$ cat src/rtl/uart_rx_fifo.sv
// uart_rx_fifo: drains uart_rx bytes into a DEPTH-entry circular FIFO
// with level, flags, sticky overflow and a threshold interrupt.
module uart_rx_fifo #(
  parameter int DEPTH  = 8,
  parameter int THRESH = 6,
  localparam int LW = $clog2(DEPTH + 1)
) (
  input  logic          clk,
  input  logic          rstn,
  input  logic          rx_valid,
  input  logic [7:0]    rx_data,
  output logic          rx_read,
  input  logic          rd_en,
  output logic [7:0]    rd_data,
  input  logic          clear,
  output logic [LW-1:0] level,
  output logic          empty,
  output logic          full,
  output logic          overflow,
  output logic          thresh_irq
);

  localparam int AW = $clog2(DEPTH);

  logic [7:0]    mem [DEPTH];
  logic [AW-1:0] wr_ptr;
  logic [AW-1:0] rd_ptr;
  logic          push;
  logic          pop;
  logic          acc;

  assign empty      = (level == '0);
  assign full       = (level == LW'(DEPTH));
  assign thresh_irq = (level >= LW'(THRESH));
  assign rd_data    = empty ? 8'hFF : mem[rd_ptr];

  // rx_read high means the byte on rx_data was already taken
  assign push = rx_valid & ~rx_read;
  assign pop  = rd_en & ~empty;
  // a same-cycle pop frees the slot a full FIFO needs
  assign acc  = push & (~full | pop);

  always_ff @(posedge clk or negedge rstn) begin
    if (!rstn) begin
      wr_ptr   <= '0;
      rd_ptr   <= '0;
      level    <= '0;
      rx_read  <= 1'b0;
      overflow <= 1'b0;
    end else begin
      rx_read <= push;
      if (clear) begin
        wr_ptr   <= '0;
        rd_ptr   <= '0;
        level    <= '0;
        overflow <= 1'b0;
      end else begin
        if (acc)
          wr_ptr <= wr_ptr + 1'b1;
        if (pop)
          rd_ptr <= rd_ptr + 1'b1;
        if (push && !acc)
          overflow <= 1'b1;
        if (acc && !pop)
          level <= level + 1'b1;
        else if (pop && !acc)
          level <= level - 1'b1;
      end
    end
  end

  always_ff @(posedge clk) begin
    if (acc && !clear)
      mem[wr_ptr] <= rx_data;
  end

endmodule

$ cat config.mk
export PLATFORM = asap7
export DESIGN_NAME = uart_rx_fifo
export DESIGN_NICKNAME = d
export VERILOG_FILES = /design/src/rtl/uart_rx_fifo.sv
export SDC_FILE = /design/constraint.sdc
export NUM_CORES = 1
export LEC_CHECK = 0
export ABC_AREA = 1
export BUFFER_PORTS_ARGS = -buffer_cell BUFx2_ASAP7_75t_R
export CORE_MARGIN = 3
export CORE_UTILIZATION = 35
export CORNER = BC
export DETAILED_ROUTE_END_ITERATION = 12
export SYNTH_ARGS = -nofsm -noshare
export SYNTH_HDL_FRONTEND = slang
export SYNTH_SLANG_ARGS = --single-unit
$ cat constraint.sdc
# times in ps, capacitances in fF
create_clock -name clk -period 500 [get_ports clk]
set_clock_uncertainty 5 [all_clocks]
set_input_delay 25 -clock clk [delete_from_list [all_inputs] [get_ports clk]]
set_output_delay 25 -clock clk [all_outputs]
set_load 0.5 [all_outputs]
==> results of run 1 <==
-- worst register-to-register path, stage delays in order (launching register included) --
cell         delay [ps]
DFFASRHQNx1          64
NAND2x2              23
NOR2x2               14
AOI21x1              24
AND3x1               27
AND3x1               63
NOR2x1               24
AO21x2               21
-- cells by family after synthesis --
logic type	count (synthesis)	synth area share
AO/OA/AOI/OAI	149	0.2747
XOR/XNOR	3	0.009016
adder cells (fa/ha/maj)	1	0.002387
buffers and inverters	82	0.09361
flip-flops	76	0.4222
other	1	0.0007955
AND/OR/NAND/NOR	117	0.1973
-- power by group through the flow --
stage / Combinational (W) / Sequential (W) / Clock, W
6_report: 0.000274 / 0.000333 / 0.000166
5_1_grt: 0.000288 / 0.000336 / 0.000175
4_1_cts: 0.000277 / 0.000333 / 0.000168
3_5_place_dp: 0.000273 / 0.000341 / 0
3_3_place_gp: 0.000272 / 0.000341 / 0
2_1_floorplan: 0.000234 / 0.000328 / 0
-- through the flow --
stage / total power, W / hold slack, ps / util / cell area, µm² / cells
after floorplan: 0.0005624 / 3.097 / - / 55.46 / 440
after global placement: 0.0006128 / 24.48 / 0.3805 / 57.66 / 535
after detailed placement: 0.0006142 / 24.31 / 0.3805 / 57.66 / 535
after CTS: 0.0007779 / 3.484 / 0.3993 / 60.52 / 564
after global routing: 0.0007986 / 2.768 / 0.3993 / 60.52 / 564
final: 0.0007730 / 5.059 / 0.3993 / 60.52 / 564
-- final timing paths --
path                            cells past startpoint                   from                     to  slack [ps]
worst max-delay path                                6  rd_ptr[0]$_DFFE_PN0P_             rd_data[7]         135
worst max register to register                      7   level[0]$_DFFE_PN0P_    mem[3][6]$_DFFE_PP_         234
min in group asynchronous                           4                   rstn  rd_ptr[0]$_DFFE_PN0P_           8
max in group asynchronous                           4                   rstn  wr_ptr[2]$_DFFE_PN0P_         470
worst min-delay path                                3             rx_data[3]    mem[3][3]$_DFFE_PP_           5
worst min register to register                      2    mem[2][3]$_DFFE_PP_    mem[2][3]$_DFFE_PP_          39
-- state kept, by name, indices dropped and copies added, names as in the netlist --
register  count
rd_ptr        3
rx_read       1
overflow      1
level         4
wr_ptr        3
mem          64
-- timing repair --
item / 4_1_cts / 5_1_grt
hold buffers: 14 / 0
endpoints found under the hold margin: 64 / 0
setup endpoints to repair: 0 / 0
-- per-layer routing --
metal,GRT usage,share of wire
M2,0.08953,0.43
M3,0.07714,0.47
M4,0.01339,0.077
M5,0.01209,0.022
M6,0,0
M7,0,0
-- cells in the final DEF (no fill, tap or decap), types with 12 or more instances in the layout --
cell and count:
TIEHIx1 12, AO21x1 68, DFFASRHQNx1 12, BUFx2 44
AOI21x1 19, NAND2x1 20, DFFHQNx1 64, NOR2x1 60
AO22x1 16, INVx1 54, OA21x2 36
-- cell type report --
type	instances	area, µm²	area share
well taps	90	2.624	0.04336
multi-input cells	270	26.58	0.4392
flip-flops and latches	76	23.21	0.3835
tie cells	12	0.5249	0.008673
repair buffers	43	3.135	0.05179
clock buffers	13	1.662	0.02746
inverters	58	2.610	0.04312
clock inverters	2	0.1750	0.002891
==> flow_summary.yaml, run 1 <==
synthesis:
  avgSynthCellArea_um2: 0.1282
  netlist_top_cells_count: "68 x AO21x1, 64 x DFFHQNx1, 60 x NOR2x1, 54 x INVx1, 36 x OA21x2"
  synth-warning-count: 1
  synth_cell_types: 33
  synth_top_area_frac: 0.3394
  synthFlopType: "DFFHQNx1"
  netlist_instances: 429
  post-synth-top-count-cell: "AO21x1"
  synth-seq-cells: 76
  async_reset_ff_frac: 0.1579
  synth_top_cell_by_area: "DFFHQNx1"
  synthTopCellsByArea: "DFFHQNx1 34%, AO21x1 11%, NOR2x1 9.5%"
  ys_seq_area_frac: 0.4222
  syn_area_um2: 54.98
timing:
  finalSetupViolations: 0
  setup_tns_ps: 0
  max_clock_freq_ghz: 2.737
  hold_violations: 0
  worst_slack_ps: 134.6
  post-route-min-period_ps: 365.4
  rsz0062_at_grt: "no"
  fin_crit_sh: 0.7307
  slew_viol_final: 0
  tightest_slew_ps: 130.3
  maxSlewHeadroom: 0.5928
detailed_routing:
  drc: 0
  first_iter_violations: 96
  wl_m3_um: 527
  drt-vias-per-instance: 6.431
  wl_m4_um: 86
  ant_nets: 0
  routed_wl_um: 1121
  vias: 3627
  wl_m2_um: 481
  wl_per_cell_um: 1.988
  firstDrtPassIters: 3
power:
  clkPwrFrac: 0.215
  intPower_w: 0.0005171
  p_per_area_mw_per_mm2: 12770
  p_sw_frac: 0.3309
  switching_power_w: 0.0002558
  power_leakage_nw: 35.82
  combPwrFrac: 0.355
  power_frac_seq: 0.430
  ir_drop_mv: 2.563
placement:
  dpl_worst_slack_ps: 190.8
  dp_hpwl_um: 806.3
  numPortBuffers: 29
  gp_congestion: 0.5411
cts:
  cts_buffer_depth: 2
  cts_setup_buffers: 0
  ctsResizeCount: 0
  numClockSinks: 76
  cts_tree: "done"
  htreeDepth: 3
  cts_root_buf: "BUFx4"
  clock_latency_ps: 47
  clkSlewWorstSetupHoldPaths_ps: 18
  cts_buffers: 9
global_route:
  grt_pass1_wl_um: 1718
  grt_max_degree: 20
  overflow: 0
  first_global_vias: 3272
  grt_use_total: 0.03967
worst_setup_path:
  crit_path_top_delay_cell: "DFFASRHQNx1"
  path_delay_family: "flip-flops"
  path_cells: "INVx2 > NOR2x1 > AO22x1 > OA21x2 > OR3x1 > BUFx2"
  path_class: "flop to output pin"
  cp_slowest_stage_delay_ps: 82
  cp.arrival_ps: 335
  cp_max_fo: 19
  required_ps: 470
  cp-end-kind: "output pin"
  crit_buf_inv: 2
  start_kind: "flop"
finish:
  nNetsFinal: 483
  drive_above_1_share: 0.2532
  syn_to_final_growth_pct: 10.08
  fillers: 767
  insertedDiodeCount: 0
die:
  die_area_um2: 343.5
  ios: 30
  die_y_um: 18.53
  start_util: 0.3628
  die_w_um: 18.53
  rows: 45
  core_um2: 151.6
hold_path:
  hp-class: "input port to flop"
outcome:
  status: "complete, no violations"
job:
  maxCapViolations: 0
No activity file was read; power rests on OpenSTA's default activity.
==> run 2, diff against run 1 <==
- ABC_AREA: 1 -> 0
- clock period: 500 -> 317 ps (I/O delays scaled with it)
==> run 2 against run 1 <==
Combinational power is 95% higher. Core utilization is 0.068 points lower. Power is 74% higher. Hold slack better by 0.53 ps. Critical path depth is 1 lower. Register-to-register slack worse by 170 ps. Sequential share of layout area is 1.3 points lower. Clock-buffer cell count stayed put. Critical endpoint is now rd_data[2]. Largest power group is now combinational cells.
==> flow_summary.yaml, run 2 <==
outcome:
  status: "complete, no violations"
cts:
  numClockSinks: 76
  cts_buffers: 9
  htreeDepth: 3
  clock_latency_ps: 48
  cts_tree: "done"
  clkSlewWorstSetupHoldPaths_ps: 18
  ctsResizeCount: 0
  cts_buffer_depth: 2
  cts_root_buf: "BUFx4"
worst_setup_path:
  required_ps: 296
  cp_max_fo: 64
  cp_slowest_stage_delay_ps: 53
  cp-end-kind: "output pin"
  crit_path_top_delay_cell: "DFFASRHQNx1"
  cp.arrival_ps: 266
  worstReg2RegEnd: "mem[7][4]$_DFFE_PP_"
  crit_start: "rd_ptr[1]$_DFFE_PN0P_"
  crit_path_end: "rd_data[2]"
  start_kind: "flop"
  path_class: "flop to output pin"
  path_cells: "BUFx6f > OA211x2 > OR3x1 > AO21x1 > BUFx2"
  reg2regPathDepth: 5
  rrSetupSlack_ps: 66
  r2r-start: "level[2]$_DFFE_PN0P_"
synthesis:
  async_reset_ff_frac: 0.1579
  synthSimpleGateAreaFrac: 0.2547
  netlist_instances: 436
  avgSynthCellArea_um2: 0.1292
  post-synth-top-count-cell: "NAND2x1"
  synth_top_area_frac: 0.3313
  synth_cell_types: 30
  synthXorXnorAreaFrac: 0.008543
  synth-warning-count: 1
  netlist_top_cells_count: "77 x NAND2x1, 64 x DFFHQNx1, 45 x INVx1, 44 x OA21x2, 34 x OA211x2"
  syn_area_um2: 56.32
  synth_comb_area_leader: "simple AND/OR/NAND/NOR gates"
  synthFlopType: "DFFHQNx1"
  synthAdderAreaFrac: 0
  synth-seq-cells: 76
  synth-compound-area-share: 0.2304
  synth_top_cell_by_area: "DFFHQNx1"
  ys_seq_area_frac: 0.4121
  synthTopCellsByArea: "DFFHQNx1 33%, NAND2x1 12%, DFFASRHQNx1 8.1%"
finish:
  reg_top3: "mem x64, level x4"
  largest_reg_flops: 64
  syn_to_final_growth_pct: 11.08
  largest-register: "mem"
  most-common-layout-cells: "77 x NAND2x1, 64 x DFFHQNx1, 56 x BUFx2"
  multi_input_area_um2: 27.80
  final_common_cell: "NAND2x1"
  insertedDiodeCount: 0
  seq_area_um2: 23.21
  nNetsFinal: 495
  fillers: 781
  drive_above_1_share: 0.3676
  fin_cells: 579
placement:
  dpl_worst_slack_ps: 65.03
  gp_congestion: 0.5086
  dp_cells: 537
  dp_hpwl_um: 729.7
  numPortBuffers: 29
power:
  ir_drop_mv: 4.510
  clkPwrFrac: 0.213
  combPwrFrac: 0.397
  power_leakage_nw: 38.41
  p_sw_frac: 0.3230
  switching_power_w: 0.0004343
  intPower_w: 0.0009102
  p_per_area_mw_per_mm2: 21490
  power_frac_seq: 0.390
die:
  core_um2: 156.9
  die_w_um: 18.69
  rows: 46
  ios: 30
  start_util: 0.3589
  die_y_um: 18.69
  die_area_um2: 349.1
timing:
  rsz0062_at_grt: "no"
  maxSlewHeadroom: 0.5362
  tightest_slew_ps: 148.4
  hold_violations: 0
  worst_slack_ps: 29.74
  max_clock_freq_ghz: 3.481
  slew_viol_final: 0
  post-route-min-period_ps: 287.3
  finalSetupViolations: 0
  fin_crit_sh: 0.9062
  setup_tns_ps: 0
detailed_routing:
  routed_wl_um: 1087
  wl_per_cell_um: 1.877
  firstDrtPassIters: 4
  ant_nets: 0
  drt-vias-per-instance: 6.459
  vias: 3740
  drc: 0
  first_iter_violations: 57
hold_path:
  worstHoldPathCells: 5
  hp-class: "input port to flop"
global_route:
  grt_max_degree: 65
  first_global_vias: 3371
  overflow: 0
  grt_pass1_wl_um: 1701
  grt_use_total: 0.03844
job:
  maxCapViolations: 0
==> run 2: worst min path at each step <==
stage,startpoint,endpoint,slack [ps]
floorplan,rstn,level[0]$_DFFE_PN0P_,-6
global placement,rstn,level[3]$_DFFE_PN0P_,15
detailed placement,rstn,level[3]$_DFFE_PN0P_,15
CTS,rx_valid,rx_read$_DFF_PN0_,3
global route,rx_valid,rx_read$_DFF_PN0_,5
finish,rx_valid,rx_read$_DFF_PN0_,6
==> run 2: kinds of logic after synthesis <==
group / after synthesis
AOI/OAI and AO/OA: 125
buffers and inverters: 79
other: 1
and+or+nand+nor: 152
DFF: 76
xor gates and xnor gates: 3
==> run 2: area by class of cell <==
class,instances,area share
Sequential cell,76,0.3710
Tap cell,92,0.04288
Inverter,46,0.03239
Tie cell,12,0.008390
Multi-Input combinational cell,280,0.4444
Clock inverter,3,0.004661
Clock buffer,13,0.02843
Timing Repair Buffer,57,0.06782
==> run 2: per-layer routing <==
metal / GRT usage / vias up / wire [µm]
M1: - / 1528 / -
M2: 0.08857 / 2061 / 478
M3: 0.06827 / 134 / 481
M4: 0.02175 / 17 / 107
M5: 0.009701 / 0 / 20
M6: 0 / 0 / 0
M7: 0 / - / 0
==> run 2: power groups by stage <==
stage	registers, W	logic (W)	clock network [W]
final	0.000524	0.000534	0.000286
after global routing	0.000528	0.000566	0.000302
after CTS	0.000524	0.000543	0.000292
after detailed placement	0.000538	0.000534	0
after global placement	0.000537	0.000532	0
after floorplan	0.000520	0.000458	0
==> run 2: per-stage QoR <==
stage / power (W) / area, µm² / utilization / hold slack [ps]
floorplan: 0.0009783 / 56.80 / - / -6.054
global placement: 0.001068 / 58.60 / 0.3734 / 15.36
detailed placement: 0.001072 / 58.60 / 0.3734 / 15.34
CTS: 0.001358 / 62.56 / 0.3986 / 2.885
global route: 0.001396 / 62.56 / 0.3986 / 4.557
finish: 0.001344 / 62.56 / 0.3986 / 5.590
==> run 2: worst max-delay path: cells and delay by family, from the launching register on <==
family	cells	cell delay, ps
buffers and inverters	2	41
flip-flops	1	53
AND/OR/NAND/NOR	1	21
AO/OA/AOI/OAI	2	60
==> run 2: what timing repair did <==
action                                 CTS  global route
endpoints found under the hold margin   80             0
setup buffers                            0             0
hold buffers                            26             0
==> run 3, diff against run 2 <==
- CELL_PAD_IN_SITES_DETAIL_PLACEMENT: default -> 1
- CELL_PAD_IN_SITES_GLOBAL_PLACEMENT: default -> 2
- PLACE_DENSITY_LB_ADDON: default -> 0.1
==> run 3 against run 2 <==
Global-route usage rose by 0.75 points. Cell count did not move. Via count is 1.4% higher. Sequential share of layout area is 0.24 points lower. Maximum frequency is 1.1% lower. Wire length increased by 19%. Largest power group unchanged.
==> flow_summary.yaml, run 3 (synthesis results as in run 2) <==
power:
  finalPower_w: 0.001408
  power_leakage_nw: 38.88
  ir_drop_mv: 3.763
  p_per_area_mw_per_mm2: 22360
global_route:
  grt_max_degree: 67
  grt_util_m3: 0.08900
  grtUsagem2: 0.1055
  grt_busiest_layer: "M2"
  overflow: 0
  grt_use_total: 0.04592
  use_m4: 0.01510
  first_global_vias: 3557
  grt_pass1_wl_um: 1992
finish:
  seq_area_um2: 23.21
  drive_above_1_share: 0.3676
  most-common-layout-cells: "77 x NAND2x1, 64 x DFFHQNx1, 55 x BUFx2"
  insertedDiodeCount: 0
  finalInstanceArea_um2: 62.97
  multi_input_area_um2: 27.80
  final_common_cell: "NAND2x1"
  fillers: 958
  largest_reg_flops: 64
  largest-register: "mem"
  reg_top3: "mem x64, level x4"
  nNetsFinal: 495
  syn_to_final_growth_pct: 11.80
detailed_routing:
  vias: 3794
  drc: 0
  ant_nets: 0
  wl_m3_um: 619
  first_iter_violations: 86
  routed_wl_um: 1292
  wl_m2_um: 572
  drt-vias-per-instance: 6.553
  firstDrtPassIters: 2
  wl_m4_um: 62
  wl_per_cell_um: 2.231
worst_setup_path:
  start_kind: "flop"
  reg2regPathDepth: 5
  cp.arrival_ps: 270
  cp_max_fo: 66
  path_class: "flop to output pin"
  cp-end-kind: "output pin"
  required_ps: 296
die:
  core_um2: 156.9
  die_area_um2: 349.1
  start_util: 0.3589
  rows: 46
  ios: 30
  die_w_um: 18.69
  die_y_um: 18.69
timing:
  timing.hold.ws_ps: 4.022
  post-route-min-period_ps: 290.5
  finalSetupViolations: 0
  hold_violations: 0
  max_clock_freq_ghz: 3.442
  slew_viol_final: 0
  maxSlewHeadroom: 0.4092
  worst_slack_ps: 26.48
  setup_tns_ps: 0
  rsz0062_at_grt: "no"
  fin_crit_sh: 0.9165
  tightest_slew_ps: 189.1
placement:
  gp_congestion: 0.5106
  numPortBuffers: 29
  dpl_worst_slack_ps: 63.69
  dp_hpwl_um: 827.5
  post_dp_cell_area_um2: 58.60
cts:
  numClockSinks: 76
  cts_setup_buffers: 0
  cts_hold_buf: 26
  cts_root_buf: "BUFx4"
  cts_buffer_depth: 2
  cts_buffers: 9
  cts_tree: "done"
  clock_latency_ps: 49
  ctsResizeCount: 0
  clkSlewWorstSetupHoldPaths_ps: 20
  htreeDepth: 3
job:
  maxCapViolations: 0
outcome:
  status: "complete, no violations"
hold_path:
  worstHoldPathCells: 5
  hp-class: "input port to flop"
## run 3: final timing paths
path,start,to,slack (ps)
max,rd_ptr[1]$_DFFE_PN0P_,rd_data[2],26
max in group asynchronous,rstn,rd_ptr[0]$_DFFE_PN0P_,285
max reg2reg,level[2]$_DFFE_PN0P_,mem[6][1]$_DFFE_PP_,66
min in group asynchronous,rstn,level[1]$_DFFE_PN0P_,9
min,rx_valid,rx_read$_DFF_PN0_,4
min reg2reg,mem[7][6]$_DFFE_PP_,mem[7][6]$_DFFE_PP_,40
## run 3: critical path, stage by stage, from the launching register on
cell and delay (ps):
DFFASRHQNx1 45, BUFx6f 22, NAND2x1 33, OA211x2 24, OR3x1 12, AO21x1 15
BUFx2 14
## run 3: layer usage
layer	vias to the layer above	share of wire
M1	1528	-
M2	2119	0.44
M3	110	0.48
M4	37	0.048
M5	0	0.028
M6	0	0
M7	-	0
## run 3: final cells by class
class	count	share of cell area
multi-input combinational	280	0.4415
tie	12	0.008335
timing repair buffer	57	0.06738
sequential	76	0.3686
clock inverter	2	0.003010
inverter	46	0.03218
tap	92	0.04260
clock buffer	14	0.03635
## run 3: report_power, final
group	internal (W)	switching, W	leakage [nW]
clock network	0.000199	0.000143	2.20
logic	0.000306	0.000236	26.9
registers	0.000456	0.0000683	9.79
total	0.000961	0.000448	38.9
## run 3: stage by stage
| step | util | std cells |
|---|---|---|
| 4_1_cts | 0.4012 | 579 |
| 2_1_floorplan | - | 447 |
| 3_3_place_gp | 0.3734 | 537 |
| 5_1_grt | 0.4012 | 579 |
| 6_report | 0.4012 | 579 |
| 3_5_place_dp | 0.3734 | 537 |
